## config.mk

```make
export PLATFORM = ihp-sg13g2
export DESIGN_NAME = fc_layer_master
export DESIGN_NICKNAME = d
export VERILOG_FILES = /design/src/rtl/fc_layer_pkg.sv /design/src/rtl/fc_mac_unit.sv /design/src/rtl/fc_layer_master.sv
export SDC_FILE = /design/constraint.sdc
export NUM_CORES = 2
export LEC_CHECK = 0
export BUFFER_PORTS_ARGS = -buffer_cell sg13g2_buf_2
export CAP_MARGIN = 20
export CORE_MARGIN = 20
export CORE_UTILIZATION = 51
export DETAILED_ROUTE_END_ITERATION = 10
export PLACE_DENSITY = 0.66
export SLEW_MARGIN = 0
export SYNTH_ARGS = -nofsm -noshare
export SYNTH_HDL_FRONTEND = slang
export SYNTH_SLANG_ARGS = --single-unit
export TNS_END_PERCENT = 20
```

## constraint.sdc

```tcl
create_clock -name clk -period 2.78 [get_ports clk]
set_input_delay 0.139 -clock clk [delete_from_list [all_inputs] [get_ports clk]]
set_output_delay 0.139 -clock clk [all_outputs]
set_load 0.02 [all_outputs]
```

## src/rtl/fc_layer_pkg.sv

```systemverilog
// Shared types and helpers for the fully-connected layer master.
// State codes, output mode constants and a width-generic saturating add.
package fc_layer_pkg;

  typedef enum logic [2:0] {
    IDLE    = 3'd0,
    LOAD_IN = 3'd1,
    MAC     = 3'd2,
    WRITE   = 3'd3,
    DONE    = 3'd4
  } state_t;

  localparam int BIN_SAT  = 0;
  localparam int BIN_SIGN = 1;

  // Adds two sign-extended operands and clamps to a w-bit signed range.
  function automatic logic signed [63:0] sat_add(
    input logic signed [63:0] a,
    input logic signed [63:0] b,
    input int                 w
  );
    logic signed [64:0] s;
    logic signed [64:0] mx;
    logic signed [64:0] mn;
    s  = 65'(a) + 65'(b);
    mx = (65'sd1 <<< (w - 1)) - 65'sd1;
    mn = -(65'sd1 <<< (w - 1));
    if (s > mx)
      return 64'(mx);
    else if (s < mn)
      return 64'(mn);
    else
      return 64'(s);
  endfunction

endpackage

```

## src/rtl/fc_mac_unit.sv

```systemverilog
// Accumulator for one neuron: gated saturating MAC on weights,
// bias add with threshold or saturation on the closing bias word.
module fc_mac_unit
  import fc_layer_pkg::*;
#(
  parameter int DATA_W       = 16,
  parameter int ACC_W        = 24,
  parameter int BINARIZE_OUT = 1
) (
  input  logic              clk,
  input  logic              reset_n,
  input  logic              clr,
  input  logic              valid,
  input  logic              is_bias,
  input  logic              in_bit,
  input  logic [DATA_W-1:0] data,
  output logic              out_valid,
  output logic [DATA_W-1:0] out_data
);

  logic signed [ACC_W-1:0] acc;
  logic signed [ACC_W-1:0] sum;

  always_comb begin
    sum = ACC_W'(sat_add(64'(acc), 64'($signed(data)), ACC_W));
    out_valid = valid && is_bias;
    if (BINARIZE_OUT == BIN_SIGN)
      out_data = sum[ACC_W-1] ? '0 : DATA_W'(1);
    else
      out_data = DATA_W'(sat_add(64'(sum), 64'sd0, DATA_W));
  end

  always_ff @(posedge clk or negedge reset_n) begin
    if (!reset_n) begin
      acc <= '0;
    end else if (clr) begin
      acc <= '0;
    end else if (valid) begin
      if (is_bias)
        acc <= '0;
      else if (in_bit)
        acc <= sum;
    end
  end

endmodule

```

## src/rtl/fc_layer_master.sv

```systemverilog
// Avalon-MM master computing one fully-connected layer with binary inputs.
// Pipelined reads with bounded outstanding count; results written back.
module fc_layer_master
  import fc_layer_pkg::*;
#(
  parameter int DATA_W          = 16,
  parameter int ADDR_W          = 32,
  parameter int N_IN            = 784,
  parameter int N_OUT           = 200,
  parameter int ACC_W           = 24,
  parameter int MAX_OUTSTANDING = 8,
  parameter int BINARIZE_OUT    = 1
) (
  input  logic                clk,
  input  logic                reset_n,
  input  logic                start,
  input  logic [ADDR_W-1:0]   in_base,
  input  logic [ADDR_W-1:0]   w_base,
  input  logic [ADDR_W-1:0]   b_base,
  input  logic [ADDR_W-1:0]   out_base,
  output logic                busy,
  output logic                done,
  output logic [2:0]          s,
  output logic [ADDR_W-1:0]   address,
  output logic                chipselect,
  output logic                read_n,
  output logic                write_n,
  output logic [DATA_W/8-1:0] byteenable,
  input  logic                waitrequest,
  input  logic [DATA_W-1:0]   readdata,
  input  logic                readdatavalid,
  output logic [DATA_W-1:0]   writedata
);

  localparam int CW = $clog2(N_IN + 1);
  localparam int RW = $clog2(N_OUT + 1);
  localparam int OW = $clog2(MAX_OUTSTANDING + 1);
  localparam logic [CW-1:0] NI  = CW'(N_IN);
  localparam logic [CW-1:0] NI1 = CW'(N_IN - 1);
  localparam logic [RW-1:0] NO  = RW'(N_OUT);
  localparam logic [RW-1:0] NO1 = RW'(N_OUT - 1);
  localparam logic [OW-1:0] MO  = OW'(MAX_OUTSTANDING);

  state_t state, nstate;

  logic [ADDR_W-1:0] in_ptr, w_ptr, b_ptr, o_ptr;
  logic [CW-1:0]     i_col, r_col;
  logic [RW-1:0]     i_row, r_row, w_idx;
  logic [OW-1:0]     outstanding;
  logic [(1<<CW)-1:0] in_bits;
  logic [DATA_W-1:0] out_buf [1<<RW];

  logic              rd_pend, rd_acc, rv, wr_acc;
  logic              is_bias, in_bit, mac_v, mac_ov;
  logic [DATA_W-1:0] mac_out;

  assign chipselect = 1'b1;
  assign byteenable = '1;
  assign s          = state;

  always_comb begin
    rd_pend = (state == LOAD_IN && i_col != NI) ||
              (state == MAC && i_row != NO);
    read_n  = !(rd_pend && outstanding < MO);
    rd_acc  = !read_n && !waitrequest;
    rv      = readdatavalid && outstanding != '0 &&
              (state == LOAD_IN || state == MAC);
    is_bias = r_col == NI;
    in_bit  = in_bits[r_col];
    mac_v   = rv && state == MAC;
    write_n = state != WRITE;
    wr_acc  = !write_n && !waitrequest;
    busy    = state == LOAD_IN || state == MAC || state == WRITE;
    done    = state == DONE;
  end

  always_comb begin
    address   = '0;
    writedata = '0;
    unique case (1'b1)
      state == LOAD_IN: address = in_ptr;
      state == MAC:     address = is_bias_issue() ? b_ptr : w_ptr;
      state == WRITE: begin
        address   = o_ptr;
        writedata = out_buf[w_idx];
      end
      default: ;
    endcase
  end

  function automatic logic is_bias_issue();
    return i_col == NI;
  endfunction

  always_comb begin
    nstate = state;
    unique case (state)
      IDLE:    if (start) nstate = LOAD_IN;
      LOAD_IN: if (rv && r_col == NI1) nstate = MAC;
      MAC:     if (r_row == NO && outstanding == '0) nstate = WRITE;
      WRITE:   if (wr_acc && w_idx == NO1) nstate = DONE;
      DONE:    nstate = IDLE;
      default: nstate = IDLE;
    endcase
  end

  always_ff @(posedge clk or negedge reset_n) begin
    if (!reset_n) begin
      state       <= IDLE;
      in_ptr      <= '0;
      w_ptr       <= '0;
      b_ptr       <= '0;
      o_ptr       <= '0;
      i_col       <= '0;
      r_col       <= '0;
      i_row       <= '0;
      r_row       <= '0;
      w_idx       <= '0;
      outstanding <= '0;
      in_bits     <= '0;
    end else begin
      state <= nstate;
      unique case ({rd_acc, rv})
        2'b10:   outstanding <= outstanding + 1'b1;
        2'b01:   outstanding <= outstanding - 1'b1;
        default: ;
      endcase
      if (state == IDLE && start) begin
        in_ptr <= in_base;
        w_ptr  <= w_base;
        b_ptr  <= b_base;
        o_ptr  <= out_base;
        i_col  <= '0;
        r_col  <= '0;
        i_row  <= '0;
        r_row  <= '0;
        w_idx  <= '0;
      end
      if (rd_acc) begin
        if (state == LOAD_IN) begin
          in_ptr <= in_ptr + 1'b1;
          i_col  <= i_col + 1'b1;
        end else if (i_col == NI) begin
          b_ptr <= b_ptr + 1'b1;
          i_col <= '0;
          i_row <= i_row + 1'b1;
        end else begin
          w_ptr <= w_ptr + 1'b1;
          i_col <= i_col + 1'b1;
        end
      end
      if (rv) begin
        if (state == LOAD_IN) begin
          in_bits[r_col] <= |readdata;
          if (r_col == NI1) begin
            r_col <= '0;
            i_col <= '0;
          end else begin
            r_col <= r_col + 1'b1;
          end
        end else if (is_bias) begin
          r_col <= '0;
          r_row <= r_row + 1'b1;
        end else begin
          r_col <= r_col + 1'b1;
        end
      end
      if (wr_acc) begin
        o_ptr <= o_ptr + 1'b1;
        w_idx <= w_idx + 1'b1;
      end
    end
  end

  // Result buffer is plain storage; contents are only read after being written.
  always_ff @(posedge clk) begin
    if (mac_ov) out_buf[r_row] <= mac_out;
  end

  fc_mac_unit #(
    .DATA_W      (DATA_W),
    .ACC_W       (ACC_W),
    .BINARIZE_OUT(BINARIZE_OUT)
  ) u_mac (
    .clk      (clk),
    .reset_n  (reset_n),
    .clr      (state == IDLE),
    .valid    (mac_v),
    .is_bias  (is_bias),
    .in_bit   (in_bit),
    .data     (readdata),
    .out_valid(mac_ov),
    .out_data (mac_out)
  );

endmodule

```

After elaboration in Yosys (flattened, before gate mapping)

Memory sizes are Yosys's and may differ from the RTL's.
Index checks and enable logic that the tools add are counted.

Register bits after elaboration: 1227
Bits in writable memories: 256
Bits of input ports: 149
Output and inout port bits: 58
Logic and storage cells: 139
Memories kept: 1

Add/sub/neg operators: 12
$lt $le $gt $ge: 5
Equality and inequality tests: 18
Multiplexer cells: 58
Reductions and logical operators: 32

Memory list:

| memory  | depth | width | rd ports | clocked after memory_dff | wr ports | line                  | RTL |
|---|---|---|---|---|---|---|---|
| out_buf | 256   | 1     | 1        | 0                        | 1        | fc_layer_master.sv:51 | `logic [DATA_W-1:0] out_buf [1<<RW];` |

Operators with widths:

| operator              | count |
|---|---|
| $bwmux 1024           | 1 |
| $mux 32               | 14 |
| $mux 24               | 6 |
| $add 32x1->32 const B | 4 |
| $mux 10               | 12 |
| $pmux 32 s3           | 1 |
| $mux 8                | 10 |
| $eq 10x10->1 const B  | 3 |
| $add 24x16->25        | 1 |
| $gt 25x24->1 const B  | 1 |
| $lt 25x24->1 const B  | 1 |
| $add 8x1->8 const B   | 3 |
| $add 10x1->10 const B | 2 |
| $eq 8x8->1 const B    | 2 |
| $mux 16               | 1 |
| $reduce_or 16->1      | 1 |
| $logic_and 1x1->1     | 14 |
| $mux 3                | 4 |
| $pmux 3 s4            | 1 |
| $lt 10x11->1 const B  | 1 |
| $bmux 1 s10           | 1 |
| $demux 1 s10          | 1 |
| $ge 10x1->1 const B   | 1 |
| $ne 10x10->1 const B  | 1 |
| 23 further kinds      | 38 |

Longest topological paths before layout

Word-level depth: 9
Mapped depth: 19
Gate-level depth less buffers: 11

Hierarchy

From an unflattened synthesis, not the netlist that was laid out.

Cell total of the unflattened synthesis: 19092
Area, all modules: 466654.0 sq um

By module, submodules not included:

| module          | instances | cells an instance | area an instance (sq um) | seq. area each (sq um) |
|---|---|---|---|---|
| fc_layer_master | 1         | 18791             | 462666.2                 | 259591.7 |
| fc_mac_unit     | 1         | 301               | 3987.8                   | 1175.7 |

Worst setup path before layout

No wires, ideal clock.

Kind: flip-flop to flip-flop
From: register o_ptr[1]
To: register o_ptr[31]
Library setup time: 119 ps
Data arrival time: 2078 ps
Slack: 583 ps
Cell stages (with the launch flop): 19
Path buffers: 7
Period minus slack after synthesis: 2197 ps
Path through: dfrbpq_1 > buf_8 > and3_2 > buf_8 > nand4_1 > buf_4 > nor4_2 > and3_2 > buf_8 > and4_1 > buf_8 > and4_1 > buf_2 > and2_1 > buf_8 > and3_2 > nand2_2 > o21ai_1 > nand2b_1

Cells in the longest elaborated chain, start to end: 2

RTL lines:

| what                   | line                   | RTL |
|---|---|---|
| from (decl)            | fc_layer_master.sv:46  | `logic [ADDR_W-1:0] in_ptr, w_ptr, b_ptr, o_ptr;` |
| from (signal assigned) | fc_layer_master.sv:132 | `o_ptr <= out_base;` |
| from (signal assigned) | fc_layer_master.sv:169 | `o_ptr <= o_ptr + 1'b1;` |
| $add 32x1->32          | fc_layer_master.sv:169 |  |
| $mux 32                | fc_layer_master.sv:168 | `if (wr_acc) begin` |

No other way between the ends.
A chain may end at the register's enable or synchronous reset.

Worst setup path after layout

From: register r_col[0]
To: register u_mac.acc[6]

Cells in the longest elaborated chain, start to end: 4
Elaborated cells on any way between the ends: 8
Those cells by class: eq/ne (1); mux (5); reduce/logical (2)

RTL lines:

| what                                                    | line                                         | RTL |
|---|---|---|
| from (decl)                                             | fc_layer_master.sv:47                        | `logic [CW-1:0] i_col, r_col;` |
| from (signal assigned)                                  | fc_layer_master.sv:159                       | `r_col <= r_col + 1'b1;` |
| from (signal assigned)                                  | fc_layer_master.sv:165                       | `r_col <= r_col + 1'b1;` |
| $bmux 1 s10 or $eq 10x10->1 (tied branches)             | fc_layer_master.sv:69, fc_layer_master.sv:68 |  |
| $mux 1 (implied by the code) or $mux 24 (tied branches) | fc_layer_master.sv:69, fc_mac_unit.sv:39     |  |
| $reduce_bool 3->1 (no line) or $mux 24 (tied branches)  | -                                            |  |
| $reduce_and 2->1 (no line) or $mux 24 (tied branches)   | -                                            |  |
| to (signal assigned)                                    | fc_mac_unit.sv:42                            | `acc <= sum;` |
| to (decl)                                               | fc_mac_unit.sv:21                            | `logic signed [ACC_W-1:0] acc;` |

Several ways; a longest one is shown, not always the timed one. The select of a mux whose other input is x is not followed.

==> metrics.txt <==
number of remaining DRC errors 0; power share of the clock group 36.0%; clock sink count 1483; P&R area growth vs syn 12.2%; antenna fix cells 0; gr usage total 13.3%; kind of end point of the critical path flip-flop; maximum root-to-sink buffer count 4; total gr overflow 0; clock tree from TritonCTS built; Port Buffers 188; cell accounting for the most synthesized area sg13g2_dfrbpq_1; slack of the critical path -0.0291 ns; pwr dens 320 nW/um^2; placer congestion estimate 0.522; min-delay worst type in -> reg; Tightest Pin Transition 1.21 ns; number of global-route vias before repair 63300; hold-critical path depth 5; Final Power 53.6 mW; layout cell share with drive strength beyond 1 9.64%; Buffers & Inverters on Critical Path 6; Starting Density 51.4%; count of non-filler cells in the finished layout 8987; I/O pin cnt 207; setup_tns -0.209 ns; # nets final 9130; Final period util 101%; critical path launch point type flip-flop; share of the yosys chip area belonging to registers 48.7%; total clock buffers created by CTS 235; mean number of vias per cell 6.94; wire length of the first global-routing pass 518000 microns; slowest CP cell sg13g2_nor4_2; max-slew violations 0; synthesized area per cell 18.9 sq um; standby leakage power 8830 nW; Post-DP HPWL 271000 microns; dominant combinational cell family by area after synthesis multiplexers; outcome finished, violations left; Fillers 14500; Die ar. 337000 sq um; Sw Pwr 9.78 mW; worst path cell trace buf_16, buf_8, buf_4, buf_4, mux2_1, a22oi_1, nand4_1, or3_1, and4_1, or4_1, nor4_2, buf_8, o21ai_1, nand2_2, buf_8, a21o_1; antenna violations before repair 0; drt first pass iters 6; Worst path top cell family by delay simple AND/OR/NAND/NOR gates; Max Clk Rate 356 MHz; routed len/inst 39.9 microns; slowest cell delay on critical path 0.33 ns; total internal power 43.8 mW; fraction of synthesized area in multiplexers 24.3%; post-detailed-routing wire length 359000 microns; placeable core region 290000 sq um; Post-Syn Area 149000 sq um; Initial DRC Count 4042; synthesized-area fraction occupied by ao, oa, aoi and oai cells 4.66%; worst reg2reg path depth 16; RSZ-0062 raised after global routing true; number of max-fanout violations in the final report 1; Logic pwr share 9.5%; crit-path most repeated cell sg13g2_buf_8; kind of critical path reg -> reg; CTS H-tree depth 5; Worst IR Drop VDD 16.3 mV; Arr. time, crit path 3.14 ns; endpoints failing hold 0; count of inserted tapcells 0; Reg power frac 54.5%; master cell of the clock root buffer sg13g2_buf_16; clk slew on worst S/H paths 0.03 ns; cells after synthesis 7875; number of instances in the placed design 8586; final clock skew 0.0194 ns; cell count along the critical path 16; Post-DRT Antenna Nets 0; cell types occupying the most area after synthesis sg13g2_dfrbpq_1, sg13g2_mux2_1, sg13g2_nand2_1, sg13g2_nor2_1, sg13g2_buf_1; die width 581 microns; clock insertion delay at the later pin of the skew report 0.45 ns; Yosys cell types 45; relative slew slack 51.6%; switching share of power 18.3%; Core Rows 142; total via count after detailed routing 62400; clock period minus worst slack 2.81 ns; violated checks max-fanout violations, negative setup slack; xor and xnor area share after synthesis 0.477%; area share of and/or/nand/nor cells after synthesis 14.0%; synthesis warning total 1; Die Span Y 581 microns; area share of the largest cell type after synthesis 48.7%; largest net degree at the start of global routing 17; Post-Place Worst Slack -0.212 ns; reported max-cap violation count 0; worst-path fanout max 8; data required time at the worst endpoint 3.11 ns; Final Setup Violations 11; share of the core filled with cells 57.7%; Yosys reg bits 1483
## tightest hold or removal path: stages
cell	delay (ns)
sg13g2_buf_2	0.06
sg13g2_nor2b_1	0.09
sg13g2_nand2_1	0.06
sg13g2_a221oi_1	0.08
sg13g2_o21ai_1	0.08
## state kept, by name, summed over array words and instances, names as in the netlist
signal       cells
b_ptr           32
i_col           10
i_row            8
in_bits       1024
in_ptr          32
o_ptr           32
out_buf        256
outstanding      4
r_col           10
r_row            8
s                3
u_mac.acc       24
w_idx            8
w_ptr           32
## layout make-up
class	instances	area (sq um)	share of cell area, %
tie	274	1990	1.19
clock inverter	2	16.3	0.00976
inverter	120	659	0.394
clock buffer	241	10900	6.54
multi-input combinational	5200	64900	38.8
timing repair buffer	1667	16100	9.62
sequential	1483	72700	43.4
## placed cells by master, fill, tap and decap left out, types with 10 or more instances in the layout
cell type / instances
sg13g2_nor4_1: 31
sg13g2_nand2b_1: 47
sg13g2_dlygate4sd3_1: 133
sg13g2_inv_1: 118
sg13g2_or3_1: 13
sg13g2_nor2_1: 790
sg13g2_a21o_1: 37
sg13g2_xnor2_1: 33
sg13g2_tiehi: 259
sg13g2_buf_8: 76
sg13g2_and4_1: 31
sg13g2_a221oi_1: 55
sg13g2_nand2_1: 1031
sg13g2_or2_1: 18
sg13g2_nand4_1: 83
sg13g2_or4_1: 15
sg13g2_buf_2: 394
sg13g2_a21oi_1: 135
sg13g2_buf_1: 979
sg13g2_a22oi_1: 227
sg13g2_tielo: 15
sg13g2_o21ai_1: 213
sg13g2_mux4_1: 88
sg13g2_xor2_1: 16
sg13g2_mux2_1: 1813
sg13g2_nor2b_1: 55
sg13g2_nand3_1: 222
sg13g2_buf_16: 248
sg13g2_buf_4: 78
sg13g2_nor3_1: 80
sg13g2_and2_1: 73
sg13g2_dfrbpq_1: 1475
sg13g2_nand2_2: 10
sg13g2_and3_1: 27
## layer usage
metal   GRT usage, %  wire, microns  up-vias
Metal5        0.0967           1090        -
Metal4         0.482          18000       73
Metal3          22.8         169000     2216
Metal2          30.4         170000    30000
Metal1             -              -    30100
## logic make-up after synthesis
logic type,Yosys count
AND/OR/NAND/NOR,2576
multiplexers,1903
flip-flops,1483
buffers and inverters,1190
AO/OA/AOI/OAI,672
XOR/XNOR,49
other,2
## worst paths after layout
kind	start	end	slack (ns)
worst max-delay path	r_col[0]	u_mac.acc[6]	-0.03
worst min-delay path	readdatavalid	u_mac.acc[10]	0.13
worst max register to register	r_col[0]	u_mac.acc[6]	-0.03
worst min register to register	outstanding[1]	outstanding[1]	0.30
max in group asynchronous	reset_n	in_bits[94]	1.63
min in group asynchronous	reset_n	o_ptr[23]	0.14
## through the flow
stage / area (sq um) / hold slack (ns)
2_1_floorplan: 151000 / 0.235
3_3_place_gp: 153000 / 0.292
3_5_place_dp: 153000 / 0.293
4_1_cts: 167000 / 0.00519
5_1_grt: 167000 / 0.0183
6_report: 167000 / 0.131
## cell usage after synthesis, drive strengths merged
cell type,n
nor2b,58
and4,33
or4,15
and3,32
nor2,797
xnor2,33
nor3,86
tiehi,1
xor2,16
and2,82
inv,120
nand3b,9
nand2,1041
a21oi,140
tielo,1
nand4,83
dfrbpq,1483
nand2b,47
a22oi,227
buf,1070
a221oi,55
a21o,37
or2,19
nand3,222
mux4,88
mux2,1815
or3,14
nor4,38
o21ai,213
## timing repair
item / in CTS / in global routing
setup endpoints to repair: 49 / 161
hold buffers: 133 / 0
pin swaps: 28 / 25
hold endpoints to repair: 134 / 0
resized for setup: 93 / 50
setup buffers: 9 / 17
## power by group through the flow
| stage | Sequential [mW] | Clock (mW) | Combinational [mW] |
|---|---|---|---|
| after floorplan | 29.3 | 0 | 3.03 |
| after global placement | 29.4 | 0 | 4.60 |
| after detailed placement | 29.4 | 0 | 4.64 |
| after CTS | 29.2 | 19.2 | 4.91 |
| after global routing | 29.2 | 20.0 | 5.31 |
| final | 29.2 | 19.3 | 5.11 |
Power figures use the tool's default switching activity.
